### config.mk
export PLATFORM = ihp-sg13g2
export DESIGN_NAME = jump_addr_unit
export DESIGN_NICKNAME = d
export VERILOG_FILES = /design/src/rtl/jump_addr_unit.sv
export SDC_FILE = /design/constraint.sdc
export NUM_CORES = 1
export LEC_CHECK = 0
export ABC_AREA = 0
export BUFFER_PORTS_ARGS = -buffer_cell sg13g2_buf_2
export CORE_MARGIN = 20
export CORE_UTILIZATION = 43
export DETAILED_ROUTE_END_ITERATION = 12
export PLACE_DENSITY_LB_ADDON = 0.3
export SETUP_SLACK_MARGIN = 0.3
export SLEW_MARGIN = 25
export SYNTH_ARGS = -nofsm -noshare
export SYNTH_HDL_FRONTEND = slang
export SYNTH_SLANG_ARGS = --single-unit
### constraint.sdc
create_clock -name clk -period 0.8 [get_ports clk]
set_clock_uncertainty 0.15 [all_clocks]
set_input_delay 0 -clock clk [delete_from_list [all_inputs] [get_ports clk]]
set_output_delay 0 -clock clk [all_outputs]
set_load 0.01 [all_outputs]
### src/rtl/jump_addr_unit.sv
// Jump target builder: concatenates the PC region bits with the word-granular
// jump field and appends two zero bits so the target is always word-aligned.
// A registered copy is captured whenever in_valid is high.
module jump_addr_unit #(
    parameter int REL_W   = 26,
    parameter int UPPER_W = 4
) (
    input  logic                       clk,
    input  logic                       rst_n,
    input  logic [REL_W-1:0]           jump_relative_addr,
    input  logic [UPPER_W-1:0]         pc_upper,
    input  logic                       in_valid,
    output logic [UPPER_W+REL_W+1:0]   jump_addr,
    output logic [UPPER_W+REL_W+1:0]   jump_addr_q,
    output logic                       out_valid
);

    localparam int ADDR_W = UPPER_W + REL_W + 2;

    logic [ADDR_W-1:0] jump_addr_d;
    logic [ADDR_W-1:0] jump_addr_r_q;
    logic              out_valid_d;
    logic              out_valid_q;

    // Pure bit placement: no carry path, so all-ones inputs cannot wrap.
    always_comb begin
        jump_addr = {pc_upper, jump_relative_addr, 2'b00};
    end

    // Next-state: load on in_valid, otherwise hold; valid mirrors in_valid.
    always_comb begin
        jump_addr_d = jump_addr_r_q;
        out_valid_d = in_valid;
        if (in_valid) begin
            jump_addr_d = jump_addr;
        end
    end

    // Capture register; reset clears both target and valid without a clock.
    always_ff @(posedge clk or negedge rst_n) begin
        if (!rst_n) begin
            jump_addr_r_q <= '0;
            out_valid_q   <= 1'b0;
        end else begin
            jump_addr_r_q <= jump_addr_d;
            out_valid_q   <= out_valid_d;
        end
    end

    assign jump_addr_q = jump_addr_r_q;
    assign out_valid   = out_valid_q;

endmodule

==> results of run 1 <==
-- per-layer routing --
layer | part of all wire, % | vias to the layer above | track usage [%]
Metal1 | - | 514 | -
Metal2 | 57 | 458 | 15.7
Metal3 | 42 | 12 | 9.73
Metal4 | 0.96 | 0 | 0
Metal5 | 0 | - | 0
-- cell families (layout without fill, tap and decap cells) --
kind of cell / after synthesis / count (layout) / share of synthesized area (%)
buffers and inverters: 37 / 132 / 13.3
flip-flops: 31 / 31 / 63.6
multiplexers: 30 / 30 / 22.8
other: 1 / 4 / 0.304
-- cells in the mapped netlist --
cell	instances
mux2_1	30
tielo	1
dfrbpq_1	31
buf_8	3
buf_1	34
-- final cells by class --
class / instances / area [sq um]
sequential: 31 / 1570
fill: 231 / 1510
timing repair buffer: 121 / 1510
multi-input combinational: 30 / 544
clock buffer: 10 / 138
tie: 4 / 29.0
clock inverter: 1 / 5.44
-- power groups by stage --
| stage | Combinational [mW] | Clock [mW] | Sequential (mW) |
|---|---|---|---|
| floorplan | 0.181 | 0 | 2.36 |
| global route | 0.738 | 0.859 | 2.36 |
| CTS | 0.628 | 0.791 | 2.34 |
| global placement | 0.445 | 0 | 2.34 |
| finish | 0.695 | 0.791 | 2.35 |
| detailed placement | 0.451 | 0 | 2.34 |
-- sequential cells by signal (all words and copies together) (netlist names) --
name         cells
jump_addr_q     30
out_valid        1
-- critical path, stage by stage, from the launching register on --
cell	delay (ns)
dfrbpq_2	0.20
buf_1	0.07
mux2_1	0.13
-- layout by cell type (no fill, tap or decap) --
cell,Yosys,final
inv_1,0,1
buf_8,3,30
tielo,1,4
mux2_1,30,30
buf_2,0,68
buf_4,0,11
dfrbpq_2,0,30
dfrbpq_1,31,1
buf_1,34,22
-- final timing paths --
check,from,endpoint,slack [ns],cells after the start
max,jump_addr_q[5],jump_addr_q[5],0.12,2
min,jump_relative_addr[19],jump_addr_q[21],-0.17,2
max reg2reg,jump_addr_q[5],jump_addr_q[5],0.12,2
min reg2reg,jump_addr_q[13],jump_addr_q[13],0.18,1
max in group asynchronous,rst_n,jump_addr_q[13],0.35,2
min in group asynchronous,rst_n,jump_addr_q[30],-0.15,1
-- repair_timing --
action	in CTS	in global routing
hold endpoints to repair	65	53
setup buffers	7	11
pin swaps	0	0
resized for setup	24	8
setup endpoints to repair	61	61
==> impl_metrics.tcl, run 1 <==
set metrics [dict create \
    status "complete, but fails checks" \
    die_h_microns 115 \
    clk_pin_slew_ns 0.04 \
    internal-power_mw 3.18 \
    fmax_mhz 1480 \
    wl_metal4_microns 62 \
    initial_core_util_pct 45.0 \
    wl_microns 6480 \
    worst_ep_arrival_time_ns 0.62 \
    layout-drive-gt1-share_pct 70.6 \
    finalWorstSetupSlack_ns 0.125 \
    power_mw 3.84 \
    hold_slack_ns -0.170 \
    critical_path_class "flip-flop to flip-flop" \
    period_minus_slack_ns 0.675 \
    seq_area_frac_synth_pct 63.6 \
    synth_area_sq_mm 0.00239 \
    clock_path_buffers 2 \
    setup_violations 0 \
    design_area_sq_mm 0.00380 \
    syn-mean-instance-area_sq_um 24.1 \
    drt_iter0_markers 18 \
    p_comb_share_pct 18.1 \
    seq_power_share_pct 61.3 \
    violations "negative hold slack" \
    p_leak_nw 137 \
    clockPowerShare_pct 20.6 \
    synth_top_area_cell "dfrbpq_1" \
    diodes 0 \
    synth.area.top_cells "dfrbpq_1, mux2_1, buf_1" \
    wl_per_cell_microns 32.9 \
    synth_cells 99 \
    core_sq_mm 0.00531 \
    nets 230 \
    vias_per_cell 4.99 \
    pwr_density_cell_mw_per_mm2 1010 \
    firstDrtPassIters 4 \
    critPathLaunchType "flip-flop" \
    metal3_length_microns 2750 \
    cts_tree "built" \
    die_x_microns 115 \
    drv_fanout 0 \
    slew-limit-headroom_pct 91.3 \
    slew_violations 0 \
    cap_violations 0 \
    cts_htree_levels 3 \
    drtAntennaViolNets 0 \
    final.setup.tns_ns 0 \
    worstSkewPairLatency_ns 0.22 \
    synth_top_area_share_pct 63.6 \
    synthToLayoutAreaGrowth_pct 59.0 \
    grt_max_degree 9 \
    synth_seq_cells 31 \
    first_global_vias 1086 \
    grt_pass1_wl_microns 8060 \
    root_buffer "buf_4" \
    ys_warn_count 1 \
    synth.lib_cells_used.distinct 5 \
    post-route-drc-count 0 \
    metal2Wirelength_microns 3670 \
    die_area_sq_mm 0.0131 \
    vdd_drop_max_mv 5.16 \
    rows 19 \
    antenna_found_initial 0 \
    grt_usage_pct 6.18 \
    hpwl_microns 4620 \
    period_share_pct 84.4 \
    placed_area_sq_mm 0.00308 \
    cts_buffers 9 \
    finish.utilization_pct 71.5 \
    critPathCaptureType "flip-flop" \
    vias 984 \
    hold_viol 64 \
    crit_required_ns 0.75 \
    swShare_pct 17.3 \
    worstMarginPinSlew_ns 0.219 \
    place_congestion 0.605 \
    clock-sinks 31 \
    grt-ovfl-total 0 \
    path_max_fanout 2 \
    tap_cells 0 \
    switchingPower_mw 0.664 \
    final_cells 197 \
    io_buffers 93 \
    hold_class "input pin to flip-flop" \
    rsz0062_at_grt "true" \
    place_inst 168 \
    pin_count 98 \
    place_ws_ns 0.113 \
]
(Power assumes the default switching activity.)
==> inputs of run 2 (changes only) <==
Settings changed: ABC_AREA 0 to 1, CORE_UTILIZATION 43 to 46.
==> impl_metrics.tcl, run 2 <==
set metrics [dict create \
    vias_per_cell 4.47 \
    swShare_pct 18.4 \
    yosys.area_share.simple_pct 29.5 \
    cap_violations 0 \
    synth_top_area_share_pct 51.4 \
    grt_usage_pct 6.34 \
    synth_most_common_cell "nand2_2" \
    fillCellCount 262 \
    critical_path_class "flip-flop to output pin" \
    layout-drive-gt1-share_pct 80.2 \
    synthTopCellsByCount "nand2_2, buf_1, dfrbpq_1" \
    die_h_microns 120 \
    hold_class "input pin to flip-flop" \
    grt-busiest-layer "Metal2" \
    largest_register_ffs 30 \
    placed_area_sq_mm 0.00348 \
    setup_violations 0 \
    nets 306 \
    status "complete, but fails checks" \
    tap_cells 0 \
    period_share_pct 79.8 \
    clock-sinks 31 \
    place_inst 232 \
    crit_family "flip-flops" \
    post-route-drc-count 0 \
    cts_tree "built" \
    io_buffers 93 \
    syn-mean-instance-area_sq_um 18.0 \
    synth.lib_cells_used.distinct 8 \
    drv_fanout 0 \
    synth_seq_cells 31 \
    vias 1220 \
    initial_core_util_pct 49.0 \
    path_cells "buf_8" \
    firstDrtPassIters 3 \
    path_max_fanout 2 \
    wl_microns 6700 \
    clock_path_buffers 2 \
    synth_mux_area_share_pct 0 \
    grt_max_degree 9 \
    clk_pin_slew_ns 0.04 \
    antenna_found_initial 0 \
    max_stage_delay_ns 0.20 \
    slowest_stage "dfrbpq_2" \
    design_area_sq_mm 0.00431 \
    yosys_most_used_dff "dfrbpq_1" \
    die_area_sq_mm 0.0144 \
    final_common_cell "buf_2" \
    power_mw 3.85 \
    hpwl_microns 5110 \
    cts_htree_levels 3 \
    rows 20 \
    final_cell_mix "buf_2, nand2_2, buf_8" \
    drt_iter0_markers 36 \
    root_buffer "buf_4" \
    slew_violations 0 \
    use_metal2_pct 16.9 \
    synth_area_sq_mm 0.00295 \
    violations "negative hold slack" \
    hold_slack_ns -0.189 \
    crit_required_ns 0.65 \
    core_sq_mm 0.00602 \
    clockPowerShare_pct 20.4 \
    ys_warn_count 1 \
    first_global_vias 1300 \
    worstMarginPinSlew_ns 0.177 \
    synth_xor_area_share_pct 0 \
    grt-ovfl-total 0 \
    pwr_density_cell_mw_per_mm2 893 \
    seq_power_share_pct 60.5 \
    grt_pass1_wl_microns 9550 \
    die_x_microns 120 \
    slew-limit-headroom_pct 92.9 \
    synth_comb_area_leader "simple AND/OR/NAND/NOR gates" \
    fmax_mhz 1570 \
    synth_top_area_cell "dfrbpq_1" \
    drtAntennaViolNets 0 \
    synth_cells 164 \
    p_leak_nw 158 \
    switchingPower_mw 0.710 \
    pin_count 98 \
    final_cells 273 \
    diodes 0 \
    period_minus_slack_ns 0.638 \
    worst_ep_arrival_time_ns 0.49 \
    synth.area.top_cells "dfrbpq_1, nand2_2, buf_1" \
    grt.metal4_usage_pct 0 \
    synthToLayoutAreaGrowth_pct 46.2 \
    hold_viol 66 \
    critPathCaptureType "output pin" \
    worstSkewPairLatency_ns 0.22 \
    synth_compound_area_share_pct 0 \
    place_congestion 0.565 \
    grtUsagemetal3_pct 9.45 \
    critical_path_buf_inv_count 1 \
    seq_area_frac_synth_pct 51.4 \
    cts_buffers 9 \
    p_comb_share_pct 19.0 \
    final.setup.tns_ns 0 \
    vdd_drop_max_mv 4.17 \
    critPathLaunchType "flip-flop" \
    rsz0062_at_grt "true" \
    internal-power_mw 3.14 \
    wl_per_cell_microns 24.6 \
]
## run 2: path summary, 6_finish.rpt
check / cells after the start / from / slack (ns) / to
max: 1 / jump_addr_q[13] / 0.16 / jump_addr_q[13]
max in group asynchronous: 2 / rst_n / 0.37 / jump_addr_q[23]
min in group asynchronous: 1 / rst_n / -0.12 / jump_addr_q[27]
max reg2reg: 3 / jump_addr_q[20] / 0.17 / jump_addr_q[20]
min: 3 / pc_upper[2] / -0.19 / jump_addr_q[30]
min reg2reg: 3 / jump_addr_q[3] / 0.21 / jump_addr_q[3]
## run 2: cell type report
cell class / instances / area, sq um / area share, %
clock buffer: 10 / 138 / 3.20
clock inverter: 1 / 5.44 / 0.126
inverter: 1 / 34.5 / 0.799
multi-input combinational: 90 / 871 / 20.2
sequential: 31 / 1570 / 36.5
tie: 4 / 29.0 / 0.673
timing repair buffer: 136 / 1660 / 38.6
## run 2: repair_timing
action / CTS / global route
setup endpoints to repair: 61 / 61
setup buffers: 27 / 3
gates resized for setup: 31 / 18
endpoints found under the hold margin: 65 / 59
## run 2: cells by family (layout without fill, tap and decap cells)
logic type	Yosys count	after routing
AND/OR/NAND/NOR	90	90
flip-flops	31	31
buffers and inverters	42	148
other	1	4
## run 2: power groups by stage
stage          Combinational, mW  Sequential [mW]  Clock [mW]
6_report                   0.733             2.33       0.787
5_1_grt                    0.787             2.34       0.867
4_1_cts                    0.706             2.33       0.802
3_5_place_dp               0.477             2.34           0
3_3_place_gp               0.474             2.33           0
2_1_floorplan              0.253             2.36           0
## run 2: per-stage QoR
step	hold slack, ns	util, %	setup slack, ns
6_report	-0.189	71.6	0.162
5_1_grt	-0.203	71.6	0.129
4_1_cts	-0.198	70.3	0.156
3_5_place_dp	-0.0157	57.8	0.0265
3_3_place_gp	-0.0154	57.8	0.0330
2_1_floorplan	-0.118	-	0.282
## run 2: routing by layer
metal | wire length, microns | vias to the layer above
Metal1 | - | 698
Metal2 | 3980 | 522
Metal3 | 2720 | 0
Metal4 | 0 | 0
Metal5 | 0 | -
